$ cat src/rtl/vpg_mode_if.sv
// Mode-apply handshake bundle: mode requests in, PLL request/lock handshake,
// timing-generator load and status out.
interface vpg_mode_if;
  logic       vpg_mode_change;
  logic [3:0] vpg_mode;
  logic       pll_req;
  logic [3:0] pll_mode;
  logic       pll_ack;
  logic       pll_locked;
  logic       timing_load;
  logic [3:0] active_mode;
  logic       video_blank;
  logic       ready;
  logic       lock_err;

  modport master (
    output vpg_mode_change, vpg_mode, pll_ack, pll_locked,
    input  pll_req, pll_mode, timing_load, active_mode, video_blank, ready, lock_err
  );

  modport slave (
    input  vpg_mode_change, vpg_mode, pll_ack, pll_locked,
    output pll_req, pll_mode, timing_load, active_mode, video_blank, ready, lock_err
  );
endinterface

$ cat src/rtl/vpg_mode_apply.sv
// Video mode apply sequencer: blank video, reprogram the pixel PLL, wait for a
// stable lock, then pulse the timing generator to load the new mode.
module vpg_mode_apply #(
  parameter int unsigned BLANK_CYCLES = 16,
  parameter int unsigned LOCK_STABLE  = 8,
  parameter int unsigned LOCK_TIMEOUT = 65535,
  parameter int unsigned MAX_MODE     = 9,
  parameter int unsigned RESET_MODE   = 0
) (
  input  logic        clk,
  input  logic        reset_n,
  vpg_mode_if.slave   bus
);

  typedef enum logic [2:0] {S_IDLE, S_BLANK, S_REQ, S_WAIT_LOCK, S_LOAD} state_t;

  localparam logic [15:0] BLANK_LAST   = 16'(BLANK_CYCLES - 1);
  localparam logic [15:0] STABLE_LAST  = 16'(LOCK_STABLE - 1);
  localparam logic [15:0] TIMEOUT_LAST = 16'(LOCK_TIMEOUT - 1);
  localparam logic [3:0]  RESET_CODE   = 4'(RESET_MODE);

  state_t      r_state;
  logic [15:0] r_blank_cnt;
  logic [15:0] r_stable_cnt;
  logic [15:0] r_timeout_cnt;
  logic        r_pend_valid;
  logic [3:0]  r_pend_mode;
  logic        r_pll_req;
  logic [3:0]  r_pll_mode;
  logic        r_timing_load;
  logic [3:0]  r_active_mode;
  logic        r_video_blank;
  logic        r_ready;
  logic        r_lock_err;

  logic w_legal;
  assign w_legal = bus.vpg_mode_change && ({28'd0, bus.vpg_mode} <= MAX_MODE);

  assign bus.pll_req     = r_pll_req;
  assign bus.pll_mode    = r_pll_mode;
  assign bus.timing_load = r_timing_load;
  assign bus.active_mode = r_active_mode;
  assign bus.video_blank = r_video_blank;
  assign bus.ready       = r_ready;
  assign bus.lock_err    = r_lock_err;

  // Reset lands directly in BLANK so the reset mode is applied without a request.
  // NOTE: every register here is a control/state flop with a defined reset value;
  // there is no storage array, so nothing is left unreset.
  always_ff @(posedge clk or negedge reset_n) begin
    if (!reset_n) begin
      r_state       <= S_BLANK;
      r_blank_cnt   <= '0;
      r_stable_cnt  <= '0;
      r_timeout_cnt <= '0;
      r_pend_valid  <= 1'b0;
      r_pend_mode   <= '0;
      r_pll_req     <= 1'b0;
      r_pll_mode    <= RESET_CODE;
      r_timing_load <= 1'b0;
      r_active_mode <= RESET_CODE;
      r_video_blank <= 1'b1;
      r_ready       <= 1'b0;
      r_lock_err    <= 1'b0;
    end else begin
      // NOTE: non-blocking throughout; this default is overridden by the later
      // assignment on entry to LOAD, giving a single-cycle pulse.
      r_timing_load <= 1'b0;
      case (r_state)
        S_IDLE: begin
          if (w_legal) begin
            r_pll_mode    <= bus.vpg_mode;
            r_blank_cnt   <= '0;
            r_video_blank <= 1'b1;
            r_ready       <= 1'b0;
            r_state       <= S_BLANK;
          end
        end
        S_BLANK: begin
          if (w_legal) begin
            r_pll_mode  <= bus.vpg_mode;
            r_blank_cnt <= '0;
          end else if (r_blank_cnt == BLANK_LAST) begin
            r_pll_req <= 1'b1;
            r_state   <= S_REQ;
          end else begin
            r_blank_cnt <= r_blank_cnt + 16'd1;
          end
        end
        S_REQ: begin
          if (w_legal) begin
            r_pend_valid <= 1'b1;
            r_pend_mode  <= bus.vpg_mode;
          end
          if (bus.pll_ack) begin
            r_pll_req     <= 1'b0;
            r_stable_cnt  <= '0;
            r_timeout_cnt <= '0;
            r_state       <= S_WAIT_LOCK;
          end
        end
        S_WAIT_LOCK: begin
          if (w_legal) begin
            r_pend_valid <= 1'b1;
            r_pend_mode  <= bus.vpg_mode;
          end
          // Lock acceptance takes priority over a timeout in the same cycle.
          if (bus.pll_locked && (r_stable_cnt == STABLE_LAST)) begin
            r_active_mode <= r_pll_mode;
            r_timing_load <= 1'b1;
            r_lock_err    <= 1'b0;
            r_state       <= S_LOAD;
          end else if (r_timeout_cnt == TIMEOUT_LAST) begin
            r_lock_err <= 1'b1;
            r_pll_req  <= 1'b1;
            r_state    <= S_REQ;
          end else begin
            r_timeout_cnt <= r_timeout_cnt + 16'd1;
            r_stable_cnt  <= bus.pll_locked ? r_stable_cnt + 16'd1 : '0;
          end
        end
        S_LOAD: begin
          // A request arriving in this very cycle is the latest and wins.
          if (w_legal || r_pend_valid) begin
            r_pll_mode   <= w_legal ? bus.vpg_mode : r_pend_mode;
            r_pend_valid <= 1'b0;
            r_blank_cnt  <= '0;
            r_state      <= S_BLANK;
          end else begin
            r_video_blank <= 1'b0;
            r_ready       <= 1'b1;
            r_state       <= S_IDLE;
          end
        end
        default: begin
          r_pll_req     <= 1'b0;
          r_video_blank <= 1'b1;
          r_ready       <= 1'b0;
          r_state       <= S_BLANK;
        end
      endcase
    end
  end

endmodule

$ cat src/flat_wrapper.sv
// flat-port wrapper written by rule: the top's interface ports become plain ports
module vpg_mode_apply_flat 
#(
  parameter int unsigned BLANK_CYCLES = 16,
  parameter int unsigned LOCK_STABLE  = 8,
  parameter int unsigned LOCK_TIMEOUT = 65535,
  parameter int unsigned MAX_MODE     = 9,
  parameter int unsigned RESET_MODE   = 0
)
  (clk, reset_n, bus_vpg_mode_change, bus_vpg_mode, bus_pll_ack, bus_pll_locked, bus_pll_req, bus_pll_mode, bus_timing_load, bus_active_mode, bus_video_blank, bus_ready, bus_lock_err);
  vpg_mode_if bus_i ();
  input  logic clk;
  input  logic reset_n;
  input wire logic [$bits(bus_i.vpg_mode_change)-1:0] bus_vpg_mode_change;
  input wire logic [$bits(bus_i.vpg_mode)-1:0] bus_vpg_mode;
  input wire logic [$bits(bus_i.pll_ack)-1:0] bus_pll_ack;
  input wire logic [$bits(bus_i.pll_locked)-1:0] bus_pll_locked;
  output wire logic [$bits(bus_i.pll_req)-1:0] bus_pll_req;
  output wire logic [$bits(bus_i.pll_mode)-1:0] bus_pll_mode;
  output wire logic [$bits(bus_i.timing_load)-1:0] bus_timing_load;
  output wire logic [$bits(bus_i.active_mode)-1:0] bus_active_mode;
  output wire logic [$bits(bus_i.video_blank)-1:0] bus_video_blank;
  output wire logic [$bits(bus_i.ready)-1:0] bus_ready;
  output wire logic [$bits(bus_i.lock_err)-1:0] bus_lock_err;
  assign bus_i.vpg_mode_change = bus_vpg_mode_change;
  assign bus_i.vpg_mode = bus_vpg_mode;
  assign bus_i.pll_ack = bus_pll_ack;
  assign bus_i.pll_locked = bus_pll_locked;
  assign bus_pll_req = bus_i.pll_req;
  assign bus_pll_mode = bus_i.pll_mode;
  assign bus_timing_load = bus_i.timing_load;
  assign bus_active_mode = bus_i.active_mode;
  assign bus_video_blank = bus_i.video_blank;
  assign bus_ready = bus_i.ready;
  assign bus_lock_err = bus_i.lock_err;
  vpg_mode_apply #(.BLANK_CYCLES(BLANK_CYCLES), .LOCK_STABLE(LOCK_STABLE), .LOCK_TIMEOUT(LOCK_TIMEOUT), .MAX_MODE(MAX_MODE), .RESET_MODE(RESET_MODE)) u_core (.clk(clk), .reset_n(reset_n), .bus(bus_i));
endmodule
$ cat config.mk
export PLATFORM = asap7
export DESIGN_NAME = vpg_mode_apply_flat
export DESIGN_NICKNAME = d
export VERILOG_FILES = /design/src/rtl/vpg_mode_if.sv /design/src/rtl/vpg_mode_apply.sv /design/src/flat_wrapper.sv
export SDC_FILE = /design/constraint.sdc
export NUM_CORES = 1
export LEC_CHECK = 0
export BUFFER_PORTS_ARGS = -buffer_cell BUFx4_ASAP7_75t_R
export CAP_MARGIN = 30
export CELL_PAD_IN_SITES_DETAIL_PLACEMENT = 0
export CELL_PAD_IN_SITES_GLOBAL_PLACEMENT = 1
export CORE_ASPECT_RATIO = 0.6
export CORE_MARGIN = 1
export CORE_UTILIZATION = 45
export CORNER = BC
export DETAILED_ROUTE_END_ITERATION = 6
export PLACE_DENSITY_LB_ADDON = 0.1
export SLEW_MARGIN = 20
export SYNTH_ARGS = -nofsm -noshare
export SYNTH_HDL_FRONTEND = slang
export SYNTH_SLANG_ARGS = --single-unit
$ cat constraint.sdc
# times in ps, capacitances in fF
create_clock -name clk -period 230 [get_ports clk]
set_input_delay 11.5 -clock clk [delete_from_list [all_inputs] [get_ports clk]]
set_output_delay 11.5 -clock clk [all_outputs]
set_load 1 [all_outputs]
==> results of run 1 <==
-- tightest hold or removal path: stages --
cell and delay (ps):
BUFx4 17, AND3x1 15, AO221x1 17
-- metal layers --
metal	part of all wire [%]	routed length, um
M3	45	565
M7	0	0
M6	0	0
M4	9.3	116
M2	44	550
M5	1.4	18
-- flip-flops by register name, summed over array words and instances, names as in the netlist --
register	cells
u_core.bus.timing_load	1
u_core.bus.lock_err	1
u_core.bus.ready	1
u_core.r_timeout_cnt	16
u_core.r_stable_cnt	16
u_core.bus.active_mode	4
u_core.r_pend_mode	4
u_core.r_blank_cnt	16
u_core.bus.pll_req	1
u_core.r_state	3
u_core.bus.pll_mode	4
u_core.r_pend_valid	1
u_core.bus.video_blank	1
-- logic make-up after synthesis --
kind of cell	after synthesis
buffers and inverters	58
XOR/XNOR	1
other	1
AO/OA/AOI/OAI	167
AND/OR/NAND/NOR	136
flip-flops	69
-- power groups by stage --
stage,Clock (uW),Combinational [uW],Sequential (uW)
floorplan,0,529,478
global placement,0,679,485
detailed placement,0,683,486
CTS,340,689,477
global route,352,726,480
finish,336,696,476
-- what timing repair did --
item | CTS | global route
hold buffers | 11 | 0
setup buffers | 0 | 4
resized for setup | 0 | 0
hold endpoints to repair | 75 | 0
endpoints found under the setup margin | 0 | 21
-- Yosys cell counts, drive strengths merged, types with 13 or more instances --
library cell,instances
INV,35
OR3,18
OR2,15
OA21,45
BUF,23
AOI21,13
OAI21,31
NOR2,17
AO21,54
NAND2,28
OR4,17
DFFASRHQN,69
-- per-stage QoR --
stage,setup slack [ps],instance area [um2],std cells,power (uW),hold slack (ps)
after floorplan,-17.3,63.6,500,1010,-14.3
after global placement,7.65,70.6,615,1160,34.5
after detailed placement,5.08,70.6,615,1170,35.1
after CTS,2.90,73.2,642,1510,0.145
after global routing,-0.442,73.5,646,1560,0.0202
final,5.73,73.5,646,1510,1.46
-- worst paths after layout --
kind                                     startpoint                      to  slack (ps)  cells after the start
hold reg to reg              u_core.bus.pll_mode[0]  u_core.bus.pll_mode[0]          40                      1
min in group asynchronous                   reset_n   u_core.r_pend_mode[2]           8                      3
hold / removal                       bus_pll_locked  u_core.r_stable_cnt[3]           1                      3
max in group asynchronous                   reset_n       u_core.r_state[0]         166                      3
setup / recovery           u_core.r_timeout_cnt[14]  u_core.r_stable_cnt[3]           6                      6
setup reg to reg           u_core.r_timeout_cnt[14]  u_core.r_stable_cnt[3]           6                      6
-- layout make-up --
cell class                 count  area, um2
fill                         733       55.3
timing repair buffer          89       8.22
sequential                    69       26.2
tap                           64       1.87
clock buffer                  12       1.40
clock inverter                 4      0.350
tie                           69       3.02
inverter                      35       1.53
multi-input combinational    304       31.0
==> results.py, run 1 <==
metrics = {
    "timing": {
        "fin_skew_ps": 3.41,
        "setup-violations-final": 0,
        "slew_headroom_pct": 55.9,
        "fin_crit_sh_pct": 97.5,
        "fmax_mhz": 4460,
        "finalHoldViolations": 0,
        "finalSetupTns_ps": 0,
        "report.final.slew_viol_count": 0,
        "layout_min_cycle_time_ps": 224,
        "worstMarginPinSlew_ps": 141,
    },
    "floorplan": {
        "core_area_um2": 129,
        "dieArea_um2": 186,
        "die_w_um": 17.0,
        "ioPinCount": 22,
        "die_y_um": 11.0,
        "start_util_pct": 46.9,
        "row_count": 32,
    },
    "clocking": {
        "clkLatencyLatePin_ps": 47,
        "clock_path_buffers": 2,
        "cts_buffers": 9,
        "cts.sinks": 69,
        "cts_tree": "done",
        "path_clk_slew_ps": 18,
        "root_buffer": "BUFx4",
        "h-tree-depth": 3,
    },
    "setup_path": {
        "critPathCaptureType": "flip-flop",
        "worstPathArrival_ps": 267,
        "setup.worst_path.class": "reg -> reg",
        "worstPathMaxFanout": 5,
        "cp_slowest_stage_delay_ps": 55,
        "crit_family": "simple AND/OR/NAND/NOR gates",
        "cp_num_buf_inv": 0,
        "crit_top_cell": "OR4x1",
        "worstPathRequired_ps": 273,
        "crit_chain": "OR4x1 > OR4x1 > OR4x1 > OA211x2 > AND5x1 > AO221x1",
        "crit_path_start_kind": "flip-flop",
        "cp_slowest_cell": "DFFASRHQNx1",
    },
    "global_route": {
        "m3_usage_pct": 14.9,
        "grt_pass1_wl_mm": 2.04,
        "grtUsagem4_pct": 2.59,
        "grt_pass1_vias": 4260,
        "grt-busiest-layer": "M2",
        "grt_usage_pct": 8.35,
        "gr-total-overflow": 0,
        "grt_max_degree": 68,
        "m2_usage_pct": 22.0,
    },
    "synth": {
        "synth-compound-area-share_pct": 29.4,
        "syn_area_um2": 60.4,
        "yosysSeqAreaShare_pct": 43.3,
        "synth_flop_cell": "DFFASRHQNx1",
        "synth-seq-cells": 69,
        "synth-xor-area-share_pct": 0.266,
        "synth.top_cells.by_area": "DFFASRHQNx1, AO21x1, OA21x2",
        "yosysTopAreaCell": "DFFASRHQNx1",
        "synthArstFlopShare_pct": 100,
        "synthDistinctLibCells": 30,
        "synth_cells": 432,
        "synth_area_per_cell_um2": 0.140,
        "synth_comb_area_leader": "compound AO/OA/AOI/OAI gates",
        "synth_warnings": 1,
        "synth_top_area_share_pct": 43.3,
        "yosys.area_share.simple_pct": 21.4,
        "yosys.area_share.adder_pct": 0,
    },
    "final_layout": {
        "final_core_util_pct": 57.1,
        "antenna_cells": 0,
        "num-nets-final": 586,
        "drive_gt1_share_pct": 31.3,
        "area_growth_pct": 21.8,
        "final_cell_mix": "DFFASRHQNx1, TIEHIx1, AO21x1",
    },
    "pwr": {
        "powerDensity_nw_per_um2": 20500,
        "share_comb_of_total_power_pct": 46.1,
        "vdd_drop_max_mv": 4.73,
        "seqPwrFrac_pct": 31.6,
        "p_leak_uw": 0.0412,
        "internal-power_uw": 896,
        "p_sw_uw": 612,
        "swShare_pct": 40.6,
        "clockPowerShare_pct": 22.3,
    },
    "run": {
        "maxCapViolations": 0,
    },
    "drt": {
        "drc": 0,
        "detail-route-antenna-nets": 0,
        "drtIter0Drc": 98,
        "drt-total-wl_mm": 1.25,
        "avgRoutedWirePerCell_um": 1.94,
        "drt_pass1_iterations": 6,
        "num_vias": 4726,
        "vias_per_cell": 7.32,
    },
    "run_status": {
        "status": "finished clean",
    },
    "placement": {
        "portBuffers": 21,
        "place.gp.congestion": 0.579,
        "dpl.hpwl_um": 880,
    },
    "worst_hold_path": {
        "worstHoldPathType": "in -> reg",
    },
}
No activity file was read; power rests on OpenSTA's default activity.
==> run 2: changes to the inputs <==
- SETUP_SLACK_MARGIN: not set -> 30.0
==> results.py, run 2 (synthesized netlist as in run 1, its figures left out) <==
metrics = {
    "final_layout": {
        "antenna_cells": 0,
        "finalInstanceArea_um2": 79.8,
        "top_regs": "u_core.r_blank_cnt: 16 flops, u_core.r_stable_cnt: 16 flops, u_core.r_timeout_cnt: 16 flops",
        "stdcell_count": 702,
        "register_area_um2": 26.2,
        "drive_gt1_share_pct": 39.8,
        "multi_input_area_um2": 31.7,
        "area_growth_pct": 32.2,
        "num-nets-final": 642,
        "fillers": 722,
        "final_cell_mix": "BUFx3, DFFASRHQNx1, TIEHIx1",
        "final_common_cell": "BUFx3",
        "final_core_util_pct": 62.0,
    },
    "timing": {
        "layout_min_cycle_time_ps": 215,
        "slew_headroom_pct": 51.1,
        "fin_skew_ps": 4.38,
        "setup-violations-final": 0,
        "worstMarginPinSlew_ps": 157,
        "finalHoldViolations": 0,
        "fmax_mhz": 4650,
        "fin_crit_sh_pct": 93.6,
        "report.final.slew_viol_count": 0,
        "grt_setup_unrepaired": "yes",
    },
    "clocking": {
        "path_clk_slew_ps": 17,
        "clkLatencyLatePin_ps": 48,
        "cts_tree": "done",
        "cts.sinks": 69,
        "root_buffer": "BUFx4",
        "h-tree-depth": 3,
        "cts_buffers": 9,
        "clock_path_buffers": 2,
    },
    "pwr": {
        "powerDensity_nw_per_um2": 20500,
        "swShare_pct": 38.9,
        "p_sw_uw": 635,
        "p_leak_uw": 0.0502,
        "clockPowerShare_pct": 21.0,
        "share_comb_of_total_power_pct": 50.1,
        "vdd_drop_max_mv": 5.06,
        "seqPwrFrac_pct": 28.9,
        "internal-power_uw": 999,
    },
    "floorplan": {
        "die_y_um": 11.0,
        "ioPinCount": 22,
        "core_area_um2": 129,
        "dieArea_um2": 186,
        "start_util_pct": 46.9,
        "die_w_um": 17.0,
        "row_count": 32,
    },
    "drt": {
        "avgRoutedWirePerCell_um": 1.91,
        "drt_pass1_iterations": 4,
        "drt-total-wl_mm": 1.34,
        "num_vias": 5032,
        "detail-route-antenna-nets": 0,
        "drc": 0,
        "drtIter0Drc": 100,
        "vias_per_cell": 7.17,
    },
    "placement": {
        "placed_area_um2": 70.6,
        "portBuffers": 21,
        "place_inst": 613,
        "dpl.hpwl_um": 904,
        "place.gp.congestion": 0.574,
    },
    "setup_path": {
        "cp_slowest_cell": "DFFASRHQNx1",
        "crit_chain": "AND4x1 > AND4x1 > AO221x1 > AO21x2 > BUFx6f > AO21x1 > AO21x1",
        "worstPathRequired_ps": 263,
        "reg2reg_slack_ps": 15,
        "critPathCaptureType": "flip-flop",
        "cp_num_buf_inv": 1,
        "setup.worst_path.class": "reg -> reg",
        "cp_slowest_stage_delay_ps": 45,
        "crit_family": "compound AO/OA/AOI/OAI gates",
        "worstPathArrival_ps": 248,
        "worstPathMaxFanout": 8,
        "crit_path_start_kind": "flip-flop",
    },
    "global_route": {
        "grt_usage_pct": 8.77,
        "gr-total-overflow": 0,
        "grt_max_degree": 69,
        "grt_pass1_vias": 4320,
        "grt_pass1_wl_mm": 2.12,
    },
    "run": {
        "maxCapViolations": 0,
    },
    "worst_hold_path": {
        "worstHoldPathType": "in -> reg",
    },
    "run_status": {
        "status": "finished clean",
    },
}
-- run 2: worst paths after layout --
check | to | cells past startpoint | from
setup / recovery | u_core.r_timeout_cnt[14] | 7 | u_core.r_stable_cnt[12]
hold / removal | u_core.r_timeout_cnt[7] | 3 | bus_pll_ack
setup reg to reg | u_core.r_timeout_cnt[14] | 7 | u_core.r_stable_cnt[12]
hold reg to reg | u_core.bus.pll_mode[2] | 1 | u_core.bus.pll_mode[2]
max in group asynchronous | u_core.r_state[0] | 3 | reset_n
min in group asynchronous | u_core.bus.active_mode[0] | 3 | reset_n
-- run 2: routing by layer --
metal | GRT usage (%) | up-vias | routed length (um)
M2 | 24.6 | 2849 | 600
M3 | 14.6 | 277 | 590
M4 | 2.82 | 18 | 134
M7 | 0 | - | 0
M1 | - | 1888 | -
M5 | 1.39 | 0 | 14
M6 | 0 | 0 | 0
-- run 2: power by group through the flow --
stage / combinational, uW / clock, uW / sequential (uW)
after floorplan: 551 / 0 / 478
after CTS: 803 / 347 / 472
after global routing: 851 / 362 / 477
final: 819 / 343 / 472
after global placement: 676 / 0 / 493
after detailed placement: 678 / 0 / 494
-- run 2: area by class of cell --
type	count	area share, %
tie cells	69	3.78
well taps	64	2.34
clock buffers	14	2.06
flip-flops and latches	69	32.8
inverters	35	2.06
repair buffers	145	17.0
multi-input cells	304	39.7
clock inverters	2	0.219
-- run 2: what timing repair did --
action	in CTS	in global routing
endpoints found under the hold margin	75	0
hold buffers	11	0
setup buffers	44	17
pin swaps	28	27
resized for setup	14	10
endpoints found under the setup margin	53	47
gates cloned	1	0
-- run 2: through the flow --
step / setup slack (ps) / power (uW) / TNS, ps / hold slack [ps]
after floorplan: -15.9 / 1030 / -15.9 / -14.3
after global placement: 2.62 / 1170 / 0 / 34.6
after detailed placement: 0.428 / 1170 / 0 / 34.7
after CTS: 16.4 / 1620 / 0 / 1.09
after global routing: 9.76 / 1690 / 0 / 0.258
final: 14.8 / 1630 / 0 / 1.54
-- run 2: worst reg2reg max path: stages (launching register included) --
cell	delay (ps)
DFFASRHQNx1	45
AND4x1	30
AND4x1	28
AO221x1	25
AO21x2	26
BUFx6f	20
AO21x1	14
AO21x1	13
==> run 3: changes to the inputs <==
- CORE_UTILIZATION: 45 -> 50
- clock period: 230 -> 240 ps (I/O delays scaled with it)
==> results.py, run 3 (synthesized netlist as in run 1, its figures left out) <==
metrics = {
    "run_status": {
        "status": "finished clean",
    },
    "worst_hold_path": {
        "whs_endpoint": "u_core.r_timeout_cnt[7]",
        "min_path_cells": 3,
        "worstHoldPathType": "in -> reg",
        "min_from": "bus_pll_ack",
    },
    "final_layout": {
        "stdcell_count": 682,
        "area_growth_pct": 29.1,
        "antenna_cells": 0,
        "fillers": 596,
        "final_cell_mix": "BUFx3, DFFASRHQNx1, TIEHIx1",
        "top_regs": "u_core.r_blank_cnt: 16 flops, u_core.r_stable_cnt: 16 flops, u_core.r_timeout_cnt: 16 flops",
        "final_common_cell": "BUFx3",
        "drive_gt1_share_pct": 37.7,
        "final_core_util_pct": 65.8,
        "num-nets-final": 625,
    },
    "run": {
        "maxCapViolations": 0,
    },
    "timing": {
        "layout_min_cycle_time_ps": 221,
        "worstMarginPinSlew_ps": 108,
        "slew_headroom_pct": 66.4,
        "report.final.slew_viol_count": 0,
        "fmax_mhz": 4520,
        "holdWs_ps": 3.24,
        "finalHoldViolations": 0,
        "grt_setup_unrepaired": "yes",
        "fin_skew_ps": 3.68,
        "fin_crit_sh_pct": 92.1,
        "setup-violations-final": 0,
    },
    "clocking": {
        "clkLatencyLatePin_ps": 47,
        "cts_buffers": 9,
        "h-tree-depth": 3,
        "cts.sinks": 69,
        "clock_path_buffers": 2,
        "root_buffer": "BUFx4",
        "path_clk_slew_ps": 17,
        "cts_tree": "done",
    },
    "setup_path": {
        "worstPathArrival_ps": 256,
        "critPathCaptureType": "flip-flop",
        "reg2reg_slack_ps": 19,
        "worstPathMaxFanout": 8,
        "r2r_cells": 7,
        "crit_path_start_kind": "flip-flop",
        "setup.worst_path.class": "reg -> reg",
        "worstPathRequired_ps": 275,
        "r2r_end": "u_core.r_timeout_cnt[4]",
        "r2r-start": "u_core.r_stable_cnt[7]",
    },
    "drt": {
        "num_vias": 5032,
        "drc": 0,
        "routed-wl-m4_um": 167,
        "wl_m2_um": 604,
        "top_layer_used": "M5",
        "drt-total-wl_mm": 1.40,
        "drt_pass1_iterations": 4,
        "detail-route-antenna-nets": 0,
        "dr_wl_m3_um": 613,
        "avgRoutedWirePerCell_um": 2.05,
        "vias_per_cell": 7.38,
        "drtIter0Drc": 141,
    },
    "pwr": {
        "power_uw": 1570,
        "powerDensity_nw_per_um2": 20100,
        "p_leak_uw": 0.0469,
        "vdd_drop_max_mv": 5.63,
    },
    "floorplan": {
        "die_y_um": 10.5,
        "dieArea_um2": 170,
        "row_count": 31,
        "start_util_pct": 51.0,
        "ioPinCount": 22,
        "die_w_um": 16.2,
        "core_area_um2": 118,
    },
    "global_route": {
        "grt_max_degree": 32,
        "grt_pass1_vias": 4337,
        "grt_usage_pct": 10.1,
        "gr-total-overflow": 0,
        "grt_pass1_wl_mm": 2.19,
    },
    "placement": {
        "dpl.hpwl_um": 946,
        "portBuffers": 21,
        "place.gp.congestion": 0.580,
        "place_inst": 607,
    },
}
## run 3: changes by cell type in the layout (fill, tap and decap cells not counted), moves of 2 or more
cell,previous run,this run
INVx1,29,31
AND3x1,8,10
BUFx3,100,85
OR3x1,18,16
OR3x2,0,2
BUFx6f,13,8
## run 3: layout make-up
class | instances | area [um2] | share of cell area [%]
clock buffers | 13 | 1.63 | 2.09
clock inverters | 2 | 0.175 | 0.224
inverters | 35 | 1.59 | 2.04
multi-input cells | 304 | 31.8 | 40.8
flip-flops and latches | 69 | 26.2 | 33.5
well taps | 62 | 1.81 | 2.32
tie cells | 69 | 3.02 | 3.87
repair buffers | 128 | 11.8 | 15.1
## run 3: stage by stage
stage          setup slack (ps)  TNS, ps  area [um2]
2_1_floorplan             -5.90    -5.90        64.0
3_3_place_gp               20.5        0        70.0
3_5_place_dp               18.5        0        70.0
4_1_cts                    21.4        0        76.0
5_1_grt                    15.3        0        78.0
6_report                   18.9        0        78.0
## run 3: metal layers
| metal | GRT usage (%) | vias to the layer above |
|---|---|---|
| M7 | 0 | - |
| M4 | 2.79 | 22 |
| M1 | - | 1853 |
| M2 | 28.2 | 2795 |
| M6 | 0 | 0 |
| M5 | 1.50 | 0 |
| M3 | 17.3 | 362 |
## run 3: report_power, final
part	leakage [uW]	switching, uW	internal [uW]
clock network	0.00147	158	174
registers	0.00735	63.2	394
logic	0.0381	393	389
## run 3: worst max-delay path by stage
stage                     cells past startpoint                startpoint  slack [ps]                        to
after floorplan                               7     u_core.r_blank_cnt[1]          -6    u_core.r_blank_cnt[14]
after global placement                        8     u_core.r_blank_cnt[0]          20     u_core.r_blank_cnt[7]
after detailed placement                      5   u_core.r_timeout_cnt[4]          18  u_core.r_timeout_cnt[11]
after CTS                                     6  u_core.r_timeout_cnt[15]          21    u_core.r_stable_cnt[3]
after global routing                          7    u_core.r_stable_cnt[7]          15    u_core.r_stable_cnt[4]
final                                         7    u_core.r_stable_cnt[7]          19   u_core.r_timeout_cnt[4]
## run 3: critical path: stages, from the launching register on
cell and delay, ps:
DFFASRHQNx1 53, AND4x1 25, AND4x1 28, AO221x1 26, AO21x2 25, BUFx6f 18
OR3x1 12, OA211x2 19
## run 3: repair_timing
action,in CTS,in global routing
endpoints found under the setup margin,45,45
resized for setup,18,5
cloned,3,0
pin swaps,31,28
hold endpoints to repair,58,0
hold buffers,12,0
setup buffers,28,17
